[src/rtl/measure_scheduler_pkg.sv]
// Shared types and constants for the cursor-measurement scheduler and its multiplier.
package measure_pkg;

    localparam int CW_DEFAULT       = 11;
    localparam int RW_DEFAULT       = 14;
    localparam int OPW              = 7;   // operand width: sample_adjust+1 reaches 64
    localparam int MUL_ITER_DEFAULT = 7;
    localparam int RESULT_MAX       = 16383;

    typedef enum logic [1:0] {
        IDLE   = 2'd0,
        LOAD   = 2'd1,
        MUL    = 2'd2,
        FINISH = 2'd3
    } state_t;

    typedef enum logic [1:0] {
        MEAS_NONE = 2'd0,
        MEAS_DX   = 2'd1,
        MEAS_DY   = 2'd2,
        MEAS_RSVD = 2'd3
    } meas_t;

endpackage

[src/rtl/measure_scheduler_if.sv]
// Request/settings bundle in, grant/result bundle out; one-cycle strobes, no backpressure on results.
interface measure_scheduler_if
    import measure_pkg::*;
#(
    parameter int CW = CW_DEFAULT,
    parameter int RW = RW_DEFAULT
);
    logic [1:0]    req;
    logic [1:0]    meas_type0;
    logic [1:0]    meas_type1;
    logic [CW-1:0] cursor_x1;
    logic [CW-1:0] cursor_x2;
    logic [CW-1:0] cursor_y1;
    logic [CW-1:0] cursor_y2;
    logic [3:0]    shift_down1;
    logic [3:0]    shift_down2;
    logic [5:0]    sample_adjust1;
    logic [5:0]    sample_adjust2;
    logic [1:0]    req_ack;
    logic          busy;
    logic [RW-1:0] result;
    logic          result_valid;
    logic          result_wave;
    logic          result_sat;

    modport master (
        output req, meas_type0, meas_type1,
        output cursor_x1, cursor_x2, cursor_y1, cursor_y2,
        output shift_down1, shift_down2, sample_adjust1, sample_adjust2,
        input  req_ack, busy, result, result_valid, result_wave, result_sat
    );

    modport slave (
        input  req, meas_type0, meas_type1,
        input  cursor_x1, cursor_x2, cursor_y1, cursor_y2,
        input  shift_down1, shift_down2, sample_adjust1, sample_adjust2,
        output req_ack, busy, result, result_valid, result_wave, result_sat
    );

endinterface

[src/rtl/measure_seq_mult.sv]
// Shift-add multiplier, multiplier LSB first; product final ITER edges after start.
// done marks the cycle of the last iteration; start reloads at any time (no backpressure).
module measure_seq_mult
    import measure_pkg::*;
#(
    parameter int AW   = CW_DEFAULT,
    parameter int BW   = OPW,
    parameter int ITER = MUL_ITER_DEFAULT
) (
    input  logic             clk,
    input  logic             reset,
    input  logic             start,
    input  logic [AW-1:0]    mcand,
    input  logic [BW-1:0]    mplier,
    output logic [AW+BW-1:0] product,
    output logic             done
);

    localparam int PW   = AW + BW;
    localparam int CNTW = $clog2(ITER + 1);

    logic [PW-1:0]   mc_q;
    logic [BW-1:0]   mp_q;
    logic [CNTW-1:0] cnt_q;

    always_ff @(posedge clk) begin
        if (reset) begin
            product <= '0;
            mc_q    <= '0;
            mp_q    <= '0;
            cnt_q   <= '0;
        end else if (start) begin
            product <= '0;
            mc_q    <= PW'(mcand);
            mp_q    <= mplier;
            cnt_q   <= CNTW'(ITER);
        end else if (cnt_q != '0) begin
            if (mp_q[0]) begin
                product <= product + mc_q;
            end
            mc_q  <= mc_q << 1;
            mp_q  <= mp_q >> 1;
            cnt_q <= cnt_q - CNTW'(1);
        end
    end

    assign done = (cnt_q == CNTW'(1));

endmodule

[src/rtl/measure_scheduler.sv]
// Round-robin scheduler sharing one multiplier between two waves; result_valid 9 edges after grant.
// Requests are ignored while busy and held levels are served later; results are strobed, not backpressured.
module measure_scheduler
    import measure_pkg::*;
#(
    parameter int CW       = CW_DEFAULT,
    parameter int RW       = RW_DEFAULT,
    parameter int MUL_ITER = MUL_ITER_DEFAULT
) (
    input  logic               clk,
    input  logic               reset,
    measure_scheduler_if.slave bus
);

    localparam int PW = CW + OPW;
    localparam logic [PW:0] SAT_LIMIT = {{(PW + 1 - RW){1'b0}}, {RW{1'b1}}};

    typedef struct packed {
        meas_t         mtype;
        logic          wave;
        logic [CW-1:0] x1;
        logic [CW-1:0] x2;
        logic [CW-1:0] y1;
        logic [CW-1:0] y2;
        logic [3:0]    shift;
        logic [5:0]    sadj;
    } job_t;

    state_t         state_q, state_d;
    job_t           job_q;
    logic           last_wave_q;
    logic           grant, grant_wave;
    logic           mul_start, mul_done, finish;
    logic           is_dy;
    logic [CW:0]    diff;
    logic [CW-1:0]  delta;
    logic [OPW-1:0] operand;
    logic [PW-1:0]  product;
    logic [PW:0]    scaled;
    logic           sat;

    // Both requesting: the wave not granted last wins.
    always_comb begin
        grant_wave = 1'b0;
        case (bus.req)
            2'b10:   grant_wave = 1'b1;
            2'b11:   grant_wave = ~last_wave_q;
            default: grant_wave = 1'b0;
        endcase
    end

    always_comb begin
        state_d   = state_q;
        grant     = 1'b0;
        mul_start = 1'b0;
        finish    = 1'b0;
        unique case (state_q)
            IDLE: begin
                if (bus.req != 2'b00) begin
                    grant   = 1'b1;
                    state_d = LOAD;
                end
            end
            LOAD: begin
                if (job_q.mtype == MEAS_DX || job_q.mtype == MEAS_DY) begin
                    mul_start = 1'b1;
                    state_d   = MUL;
                end else begin
                    state_d = IDLE;
                end
            end
            MUL: begin
                if (mul_done) begin
                    state_d = FINISH;
                end
            end
            FINISH: begin
                finish  = 1'b1;
                state_d = IDLE;
            end
            default: state_d = IDLE;
        endcase
    end

    always_ff @(posedge clk) begin
        if (reset) begin
            state_q <= IDLE;
        end else begin
            state_q <= state_d;
        end
    end

    always_comb begin
        is_dy   = (job_q.mtype == MEAS_DY);
        diff    = is_dy ? ({1'b0, job_q.y1} - {1'b0, job_q.y2})
                        : ({1'b0, job_q.x1} - {1'b0, job_q.x2});
        delta   = diff[CW] ? CW'(-diff) : diff[CW-1:0];
        operand = is_dy ? ({{(OPW - 4){1'b0}}, job_q.shift} + OPW'(1))
                        : ({{(OPW - 6){1'b0}}, job_q.sadj} + OPW'(1));
        // Delta-y reports peak-to-peak, hence the doubling.
        scaled  = is_dy ? {product, 1'b0} : {1'b0, product};
        sat     = (scaled > SAT_LIMIT);
    end

    measure_seq_mult #(
        .AW   (CW),
        .BW   (OPW),
        .ITER (MUL_ITER)
    ) u_mult (
        .clk     (clk),
        .reset   (reset),
        .start   (mul_start),
        .mcand   (delta),
        .mplier  (operand),
        .product (product),
        .done    (mul_done)
    );

    always_ff @(posedge clk) begin
        if (reset) begin
            job_q            <= '0;
            last_wave_q      <= 1'b1;
            bus.req_ack      <= 2'b00;
            bus.result       <= '0;
            bus.result_valid <= 1'b0;
            bus.result_wave  <= 1'b0;
            bus.result_sat   <= 1'b0;
        end else begin
            bus.req_ack      <= 2'b00;
            bus.result_valid <= 1'b0;
            if (grant) begin
                bus.req_ack <= grant_wave ? 2'b10 : 2'b01;
                last_wave_q <= grant_wave;
                job_q <= '{
                    mtype: meas_t'(grant_wave ? bus.meas_type1 : bus.meas_type0),
                    wave:  grant_wave,
                    x1:    bus.cursor_x1,
                    x2:    bus.cursor_x2,
                    y1:    bus.cursor_y1,
                    y2:    bus.cursor_y2,
                    shift: grant_wave ? bus.shift_down2 : bus.shift_down1,
                    sadj:  grant_wave ? bus.sample_adjust2 : bus.sample_adjust1
                };
            end
            if (finish) begin
                bus.result       <= sat ? {RW{1'b1}} : scaled[RW-1:0];
                bus.result_sat   <= sat;
                bus.result_wave  <= job_q.wave;
                bus.result_valid <= 1'b1;
            end
        end
    end

    assign bus.busy = (state_q != IDLE);

endmodule

[src/flat_wrapper.sv]
// flat-port wrapper written by rule: the top's interface ports become plain ports
module measure_scheduler_flat import measure_pkg::*;
#(
    parameter int CW       = CW_DEFAULT,
    parameter int RW       = RW_DEFAULT,
    parameter int MUL_ITER = MUL_ITER_DEFAULT
)
  (clk, reset, bus_req, bus_meas_type0, bus_meas_type1, bus_cursor_x1, bus_cursor_x2, bus_cursor_y1, bus_cursor_y2, bus_shift_down1, bus_shift_down2, bus_sample_adjust1, bus_sample_adjust2, bus_req_ack, bus_busy, bus_result, bus_result_valid, bus_result_wave, bus_result_sat);
  measure_scheduler_if #(.CW(CW), .RW(RW)) bus_i ();
  input  logic clk;
  input  logic reset;
  input wire logic [$bits(bus_i.req)-1:0] bus_req;
  input wire logic [$bits(bus_i.meas_type0)-1:0] bus_meas_type0;
  input wire logic [$bits(bus_i.meas_type1)-1:0] bus_meas_type1;
  input wire logic [$bits(bus_i.cursor_x1)-1:0] bus_cursor_x1;
  input wire logic [$bits(bus_i.cursor_x2)-1:0] bus_cursor_x2;
  input wire logic [$bits(bus_i.cursor_y1)-1:0] bus_cursor_y1;
  input wire logic [$bits(bus_i.cursor_y2)-1:0] bus_cursor_y2;
  input wire logic [$bits(bus_i.shift_down1)-1:0] bus_shift_down1;
  input wire logic [$bits(bus_i.shift_down2)-1:0] bus_shift_down2;
  input wire logic [$bits(bus_i.sample_adjust1)-1:0] bus_sample_adjust1;
  input wire logic [$bits(bus_i.sample_adjust2)-1:0] bus_sample_adjust2;
  output wire logic [$bits(bus_i.req_ack)-1:0] bus_req_ack;
  output wire logic [$bits(bus_i.busy)-1:0] bus_busy;
  output wire logic [$bits(bus_i.result)-1:0] bus_result;
  output wire logic [$bits(bus_i.result_valid)-1:0] bus_result_valid;
  output wire logic [$bits(bus_i.result_wave)-1:0] bus_result_wave;
  output wire logic [$bits(bus_i.result_sat)-1:0] bus_result_sat;
  assign bus_i.req = bus_req;
  assign bus_i.meas_type0 = bus_meas_type0;
  assign bus_i.meas_type1 = bus_meas_type1;
  assign bus_i.cursor_x1 = bus_cursor_x1;
  assign bus_i.cursor_x2 = bus_cursor_x2;
  assign bus_i.cursor_y1 = bus_cursor_y1;
  assign bus_i.cursor_y2 = bus_cursor_y2;
  assign bus_i.shift_down1 = bus_shift_down1;
  assign bus_i.shift_down2 = bus_shift_down2;
  assign bus_i.sample_adjust1 = bus_sample_adjust1;
  assign bus_i.sample_adjust2 = bus_sample_adjust2;
  assign bus_req_ack = bus_i.req_ack;
  assign bus_busy = bus_i.busy;
  assign bus_result = bus_i.result;
  assign bus_result_valid = bus_i.result_valid;
  assign bus_result_wave = bus_i.result_wave;
  assign bus_result_sat = bus_i.result_sat;
  measure_scheduler #(.CW(CW), .RW(RW), .MUL_ITER(MUL_ITER)) u_core (.clk(clk), .reset(reset), .bus(bus_i));
endmodule
[config.mk]
export PLATFORM = ihp-sg13g2
export DESIGN_NAME = measure_scheduler_flat
export DESIGN_NICKNAME = d
export VERILOG_FILES = /design/src/rtl/measure_scheduler_pkg.sv /design/src/rtl/measure_scheduler_if.sv /design/src/rtl/measure_seq_mult.sv /design/src/rtl/measure_scheduler.sv /design/src/flat_wrapper.sv
export SDC_FILE = /design/constraint.sdc
export NUM_CORES = 1
export LEC_CHECK = 0
export BUFFER_PORTS_ARGS = -buffer_cell sg13g2_buf_2
export CORE_ASPECT_RATIO = 0.9
export CORE_MARGIN = 20
export CORE_UTILIZATION = 42
export DETAILED_ROUTE_END_ITERATION = 10
export REMOVE_ABC_BUFFERS = 1
export SLEW_MARGIN = 40
export SYNTH_ARGS = -nofsm -noshare
export SYNTH_HDL_FRONTEND = slang
export SYNTH_SLANG_ARGS = --single-unit
[constraint.sdc]
create_clock -name clk -period 2 [get_ports clk]
set_input_delay 0.1 -clock clk [delete_from_list [all_inputs] [get_ports clk]]
set_output_delay 0.1 -clock clk [all_outputs]
set_load 0.03 [all_outputs]
==> results of run 1 <==
Yosys cell counts, drive strengths merged:
cell / instances / area share, %
nor2: 82 / 4.1
and2: 18 / 1.1
and3: 7 / 0.61
nand2b: 46 / 2.9
nor4: 5 / 0.60
buf: 81 / 6.3
a21o: 13 / 1.1
xnor2: 43 / 4.3
or4: 6 / 0.60
or3: 3 / 0.26
nor3: 25 / 1.6
and4: 1 / 0.10
a221oi: 35 / 3.5
o21ai: 48 / 3.0
nor2b: 21 / 1.4
xor2: 19 / 1.9
nand4: 3 / 0.23
dfrbpq: 125 / 42
a22oi: 22 / 1.6
mux2: 12 / 1.5
nand3: 22 / 1.4
inv: 40 / 1.5
or2: 9 / 0.56
tiehi: 1 / 0.050
nand2: 190 / 9.5
nand3b: 2 / 0.18
a21oi: 122 / 7.7
flip-flops by register name, summed over array words and instances, names as in the netlist, 2 cells and up:
signal                 count
u_core.u_mult.mc_q        18
u_core.job_q              57
u_core.state_q             2
u_core.u_mult.product     18
u_core.bus.req_ack         2
u_core.bus.result         14
u_core.u_mult.mp_q         7
u_core.u_mult.cnt_q        3
power by group through the flow:
stage / sequential, mW / clock [mW] / combinational, mW
after floorplan: 3.67 / 0 / 0.690
after global placement: 3.68 / 0 / 0.993
after detailed placement: 3.68 / 0 / 1.00
after CTS: 3.66 / 3.35 / 1.10
after global routing: 3.68 / 3.48 / 1.27
final: 3.66 / 3.31 / 1.15
cell type report:
type,count,area [µm²],area share [%]
Timing Repair Buffer,264,2714,14.46
Tie cell,125,907.2,4.832
Clock inverter,3,16.33,0.08698
Sequential cell,125,6134,32.68
Inverter,40,217.7,1.160
Clock buffer,49,1504,8.012
Multi-Input combinational cell,754,7279,38.77
logic make-up after synthesis:
| family | synth area share [%] |
|---|---|
| other cells | 0.05008 |
| mux | 1.502 |
| flops | 42.25 |
| xor+xnor | 6.210 |
| buf+inv | 7.812 |
| compound gates | 17.01 |
| simple gates | 25.16 |
worst max path at each step:
stage	start	to	cells after the start	slack, ns
3_5_place_dp	u_core.job_q[33]$_SDFFE_PP0P_	u_core.u_mult.mc_q[10]$_SDFFE_PP0P_	11	-0.004
3_3_place_gp	u_core.job_q[33]$_SDFFE_PP0P_	u_core.u_mult.mc_q[10]$_SDFFE_PP0P_	11	0.02
2_1_floorplan	u_core.job_q[56]$_SDFFE_PP0P_	u_core.u_mult.mc_q[10]$_SDFFE_PP0P_	9	-0.51
5_1_grt	u_core.job_q[33]$_SDFFE_PP0P_	u_core.u_mult.mc_q[9]$_SDFFE_PP0P_	12	-0.10
4_1_cts	u_core.u_mult.mc_q[6]$_SDFFE_PP0P_	u_core.u_mult.product[16]$_SDFFE_PP0P_	11	0.02
6_report	u_core.job_q[10]$_SDFFE_PP0P_	u_core.u_mult.mc_q[7]$_SDFFE_PP0P_	12	0.02
timing repair:
item | CTS | global route
endpoints found under the hold margin | 56 | 0
endpoints found under the setup margin | 3 | 20
pin swaps | 2 | 34
setup buffers | 0 | 17
resized for setup | 1 | 16
hold buffers | 68 | 0
per-layer routing:
layer   vias up  GRT usage (%)  routed length, µm
Metal5        -              0                  0
Metal4        0              0                309
Metal3       67          12.30              12600
Metal2     3220          17.53              15570
Metal1     4059              -                  -
through the flow:
stage	setup slack (ns)	cells
detailed placement	-0.004162	1223
CTS	0.01780	1343
floorplan	-0.5145	1044
global placement	0.02327	1223
global route	-0.1031	1360
finish	0.01558	1360
==> metrics, run 1 <==
worst hold stages=2; Reg-to-Reg Start=u_core.job_q[10]$_SDFFE_PP0P_; R2R Setup Slk=around 0.016 ns; TNS Setup=0 ns; VDD IR max=approximately 19 mV; pins over their fanout limit=1; post-DP HPWL=between 20,000 and 25,000 µm; R2R Path End=u_core.u_mult.mc_q[7]$_SDFFE_PP0P_; CP bufs+invs=1; clock latency on the worst-skew pair=around 0.37 ns; first-pass GRT wire length=roughly 45,000 µm; violated checks=max-fanout violations; fill cell count=roughly 1.9k; n_diodes=0; static leakage=approximately 1000 nW; Worst Tran Pin Value=between 0.3 and 0.4 ns; internal power=roughly 6.5 mW; Worst path most repeated cell=a221oi_1; initial antenna violation count=0; Warnings, synthesis=1; critical path class=reg2reg; most common cell after layout, fill and taps aside=nand2_1; Synth Cell Area=approximately 14,000 µm²; period utilization=99.22%; Clock Skews=around 0.0047 ns; Psw=approximately 1.6 mW; Crit. End Element=flop; nets@finish=about 1.4k; Top delay family on crit path=compound AO/OA/AOI/OAI gates; CTS Buf Count=49; Fin Hold WS=around 0.035 ns; final slew viol count=0; HP Class=in2reg; CP cell instances=nor2b_2 -> a221oi_1 -> or2_1 -> a221oi_1 -> a21o_1 -> a221oi_1 -> or4_1 -> buf_1 -> a221oi_1 -> xnor2_1 -> a21oi_1 -> nor2_1; Die X=235.8 µm; tap cells=0; count of cell types in the netlist=36; WL per Instance=approximately 21 µm; layout cell share with drive strength beyond 1=approximately an eighth; cell count after synthesis=around 1.0k; Yosys reg bits=between 100 and 150; drt first pass iters=4; drt drc=0; # H-tree levels=5; PwrDens=approximately 430 nW/µm²; clock sink count=125; Via Count=7,346; worst reg-to-reg path cell count=12; Worst Hold End=u_core.bus.req_ack[1]$_SDFF_PP0_; Buffers on Ports=around 90; Max FO, Critical Path=5; total track usage=under 10%; largest net degree at the start of global routing=17; Seq/Total Area, Yosys=around 42%; commonest non-fill, non-tap cells in the layout=nand2_1, tiehi, dfrbpq_1; status=complete, but fails checks; io pins=between 90 and 100; total wire length=28,480 µm; share of power burned in combinational logic=between 10 and 15%; final core utilization=56.49%; max-cap violation count=0; Data required, critical path=around 2.2 ns; DR iter-0 viols=about 320; Root Buffer=buf_8; final hold vios=0; CTS tree=built; Max stage delay on crit path=0.32 ns; Avg Cell Area, Syn=~14 µm²; GRT Residual Overflow=0; slew margin rel.=approximately 86%; Core Box Area=about 33,000 µm²; # rows=45; unrepaired setup endpoints after global routing=true; Via-to-Cell Ratio=5.401; Longest Clk Path Bufs=3; clock-pin slew on the worst setup and hold paths=approximately 0.02 ns; Flop pwr share=between 40 and 50%; Initial Util=about 44%; post-route design area=roughly 19,000 µm²; Final Critical Period=approximately 2.0 ns; die height=216.2 µm; Worst Setup Start Kind=flop; die area=about 51,000 µm²; Max Clk Rate=503.9 MHz; Post-DRT Antenna Nets=0; Hold Startpoint=reset; part of the power in the clock network=40.8%; Critical-path top delay cell=or4_1; vias in the first global route=7,486; Area Overhead vs Synth=29.53%; switching share of power=between 20% and 30%; gp weighted congestion=approximately 0.53; Worst Path Arrival=between 2 and 2.5 ns; Pwr Total=8.120 mW; Final setup viols=0; Placed Area=roughly 16,000 µm²
(Power assumes the default switching activity.)
==> inputs of run 2 (changes only) <==
CORE_ASPECT_RATIO = default   (was 0.9)
CORE_UTILIZATION = 50   (was 42)
PLACE_DENSITY = 0.71   (was default)
==> run 2 against run 1 <==
Against the previous run:
- the run still ends with max-fanout violations unresolved
- critical path depth did not move
- maximum frequency up 0.29%
- sequential share of layout area fell by 0.29 points
- largest cell class unchanged
- clock power about the same
- register-to-register slack about the same
- sequential power about the same
- largest power group unchanged
- critical endpoint is now u_core.u_mult.mc_q[9]$_SDFFE_PP0P_
- die area down 13%
- global-route usage up 1.3 points
- utilization grew 10 points
- highest routed layer is now Metal5
- first-iteration DRC count up 18%
- cell count is 1.0% higher
==> metrics, run 2 (synthesis gave the netlist of run 1 again) <==
WL Metal3=12,010 µm (-4.7%); layout cell share with drive strength beyond 1=13.10% (+0.38 points); nets@finish=1,445 (+0.98%); CTS tree=built; WL per Instance=21.10 µm (+0.78%); io pins=92 (unchanged); Buffers on Ports=91 (unchanged); first-pass GRT wire length=45,990 µm (+2.3%); largest net degree at the start of global routing=17 (unchanged); unrepaired setup endpoints after global routing=true; Final Critical Period=1.979 ns (-0.005812 ns); total wire length=29,000 µm (+1.8%); slew margin rel.=84.44% (-1.2 points); VDD IR max=12.62 mV (-34%); CP bufs+invs=1 (unchanged); Root Buffer=buf_8; commonest non-fill, non-tap cells in the layout=nand2_1, tiehi, dfrbpq_1; Critical-path top delay cell=or4_1; Initial Util=51.28% (+7.7 points); Crit. End Element=flop; Area Overhead vs Synth=30.61%; Clock Skews=0.006044 ns (+0.001356 ns); HP Class=in2reg; drt first pass iters=5 (+1); PwrDens=432.3 nW/µm² (about the same); final hold vios=0 (unchanged); post-DP HPWL=20,700 µm (-1.8%); die area=44,210 µm² (-13%); # H-tree levels=5 (unchanged); Via Count=7,589 (+3.3%); max-cap violation count=0 (unchanged); static leakage=708.3 nW (-30%); vias in the first global route=7,549 (+0.84%); status=complete, but fails checks; Via-to-Cell Ratio=5.523 (+2.3%); Pwr Total=8.183 mW (+0.78%); total track usage=8.657% (+1.3 points); # rows=44 (-2.2%); Top reg by flops=u_core.job_q; critical path class=reg2reg; flip-flop count of the largest register after layout=57 (unchanged); gp weighted congestion=0.5369 (+0.54%); clock-pin slew on the worst setup and hold paths=0.02 ns (about the same); Max Clk Rate=505.4 MHz (+0.29%); DR iter-0 viols=373 (+18%); die height=210.3 µm (-2.8%); violated checks=max-fanout violations; tap cells=0 (unchanged); clock sink count=125 (unchanged); DR WL Metal4=706 µm (+130%); Post-DRT Antenna Nets=0 (unchanged); biggest regs=u_core.job_q x57, u_core.u_mult.mc_q x18, u_core.u_mult.product x18; Worst Slack Setup Final=0.02139 ns (+0.005812 ns); GRT Residual Overflow=0 (unchanged); final slew viol count=0 (unchanged); initial antenna violation count=0 (unchanged); most common cell after layout, fill and taps aside=nand2_1; Worst Setup Start Kind=flop; clock latency on the worst-skew pair=0.37 ns (about the same); CP cell instances=nor2b_2 -> a221oi_1 -> or2_1 -> a221oi_1 -> a21o_1 -> a221oi_1 -> or4_1 -> buf_1 -> a21oi_2 -> o21ai_1 -> xnor2_1 -> a221oi_1; pins over their fanout limit=1 (unchanged); Max stage delay on crit path=0.25 ns (-0.07 ns); Metal2 WL=16,250 µm (+4.4%); Worst Setup Slack post-DPL=0.01280 ns (+0.01697 ns); Worst path most repeated cell=a221oi_1; Worst Path Arrival=2.21 ns (-0.02 ns); Final setup viols=0 (unchanged); Longest Clk Path Bufs=3 (unchanged); Top delay family on crit path=compound AO/OA/AOI/OAI gates; Max FO, Critical Path=6 (+1); Die X=210.3 µm (-11%); Worst Tran Pin Value=0.3901 ns (+0.02917 ns); Data required, critical path=2.23 ns (about the same); Core Box Area=28,260 µm² (-15%); drt drc=0 (unchanged); CTS Buf Count=49 (unchanged); n_diodes=0 (unchanged); period utilization=98.93% (-0.29 points)
run 2: cell count changes in the layout (fill, tap and decap cells not counted), moves of 2 or more:
cell and delta:
dfrbpq_1 +2, buf_2 +3, dfrbpq_2 -2, buf_1 +8
run 2: cell type report:
cell class	instances	area (µm²)
fillers	1385	9331
clock inverters	3	16.33
repair buffers	278	2854
inverters	40	217.7
clock buffers	49	1504
multi-input cells	754	7299
tie cells	125	907.2
flip-flops and latches	125	6131
run 2: per-stage QoR:
stage / setup TNS, ns / area, µm² / instances / util (%) / hold WS [ns]
after floorplan: -1.875 / 14480 / 1044 / - / 0.1527
after global placement: 0 / 16030 / 1230 / 56.71 / 0.2638
after detailed placement: 0 / 16030 / 1230 / 56.71 / 0.2675
after CTS: 0 / 18700 / 1354 / 66.19 / 0.07204
after global routing: -0.5812 / 18930 / 1374 / 66.98 / 0.05607
final: 0 / 18930 / 1374 / 66.98 / 0.06507
run 2: worst reg2reg max path, delay by kind of cell, from the launching register on:
family	cells	stage delay [ns]
AO/OA/AOI/OAI	7	0.89
XOR/XNOR	1	0.12
buffers and inverters	1	0.09
flip-flops	1	0.17
AND/OR/NAND/NOR	3	0.55
run 2: final timing paths:
path	depth (start not counted)	startpoint	to	slack, ns
min reg2reg	2	u_core.bus.result_sat$_SDFFE_PP0P_	u_core.bus.result_sat$_SDFFE_PP0P_	0.29
min	4	bus_req[1]	u_core.last_wave_q$_SDFFE_PP1P_	0.07
max	12	u_core.job_q[10]$_SDFFE_PP0P_	u_core.u_mult.mc_q[9]$_SDFFE_PP0P_	0.02
max reg2reg	12	u_core.job_q[10]$_SDFFE_PP0P_	u_core.u_mult.mc_q[9]$_SDFFE_PP0P_	0.02
run 2: power breakdown:
part | switching, mW | internal, mW
registers | 0.0919 | 3.57
clock network | 0.951 | 2.37
logic | 0.635 | 0.560
run 2: per-layer routing:
layer	up-vias	share of wire (%)	global-route usage [%]
Metal4	2	2.4	0.04987
Metal2	3351	56	22.81
Metal1	4087	-	-
Metal3	149	41	12.91
Metal5	-	0.083	0
run 2: timing repair:
action	4_1_cts	5_1_grt
setup endpoints to repair	1	14
pin swaps	2	29
setup buffers	3	20
hold buffers	69	0
gates resized for setup	0	20
hold endpoints to repair	56	0
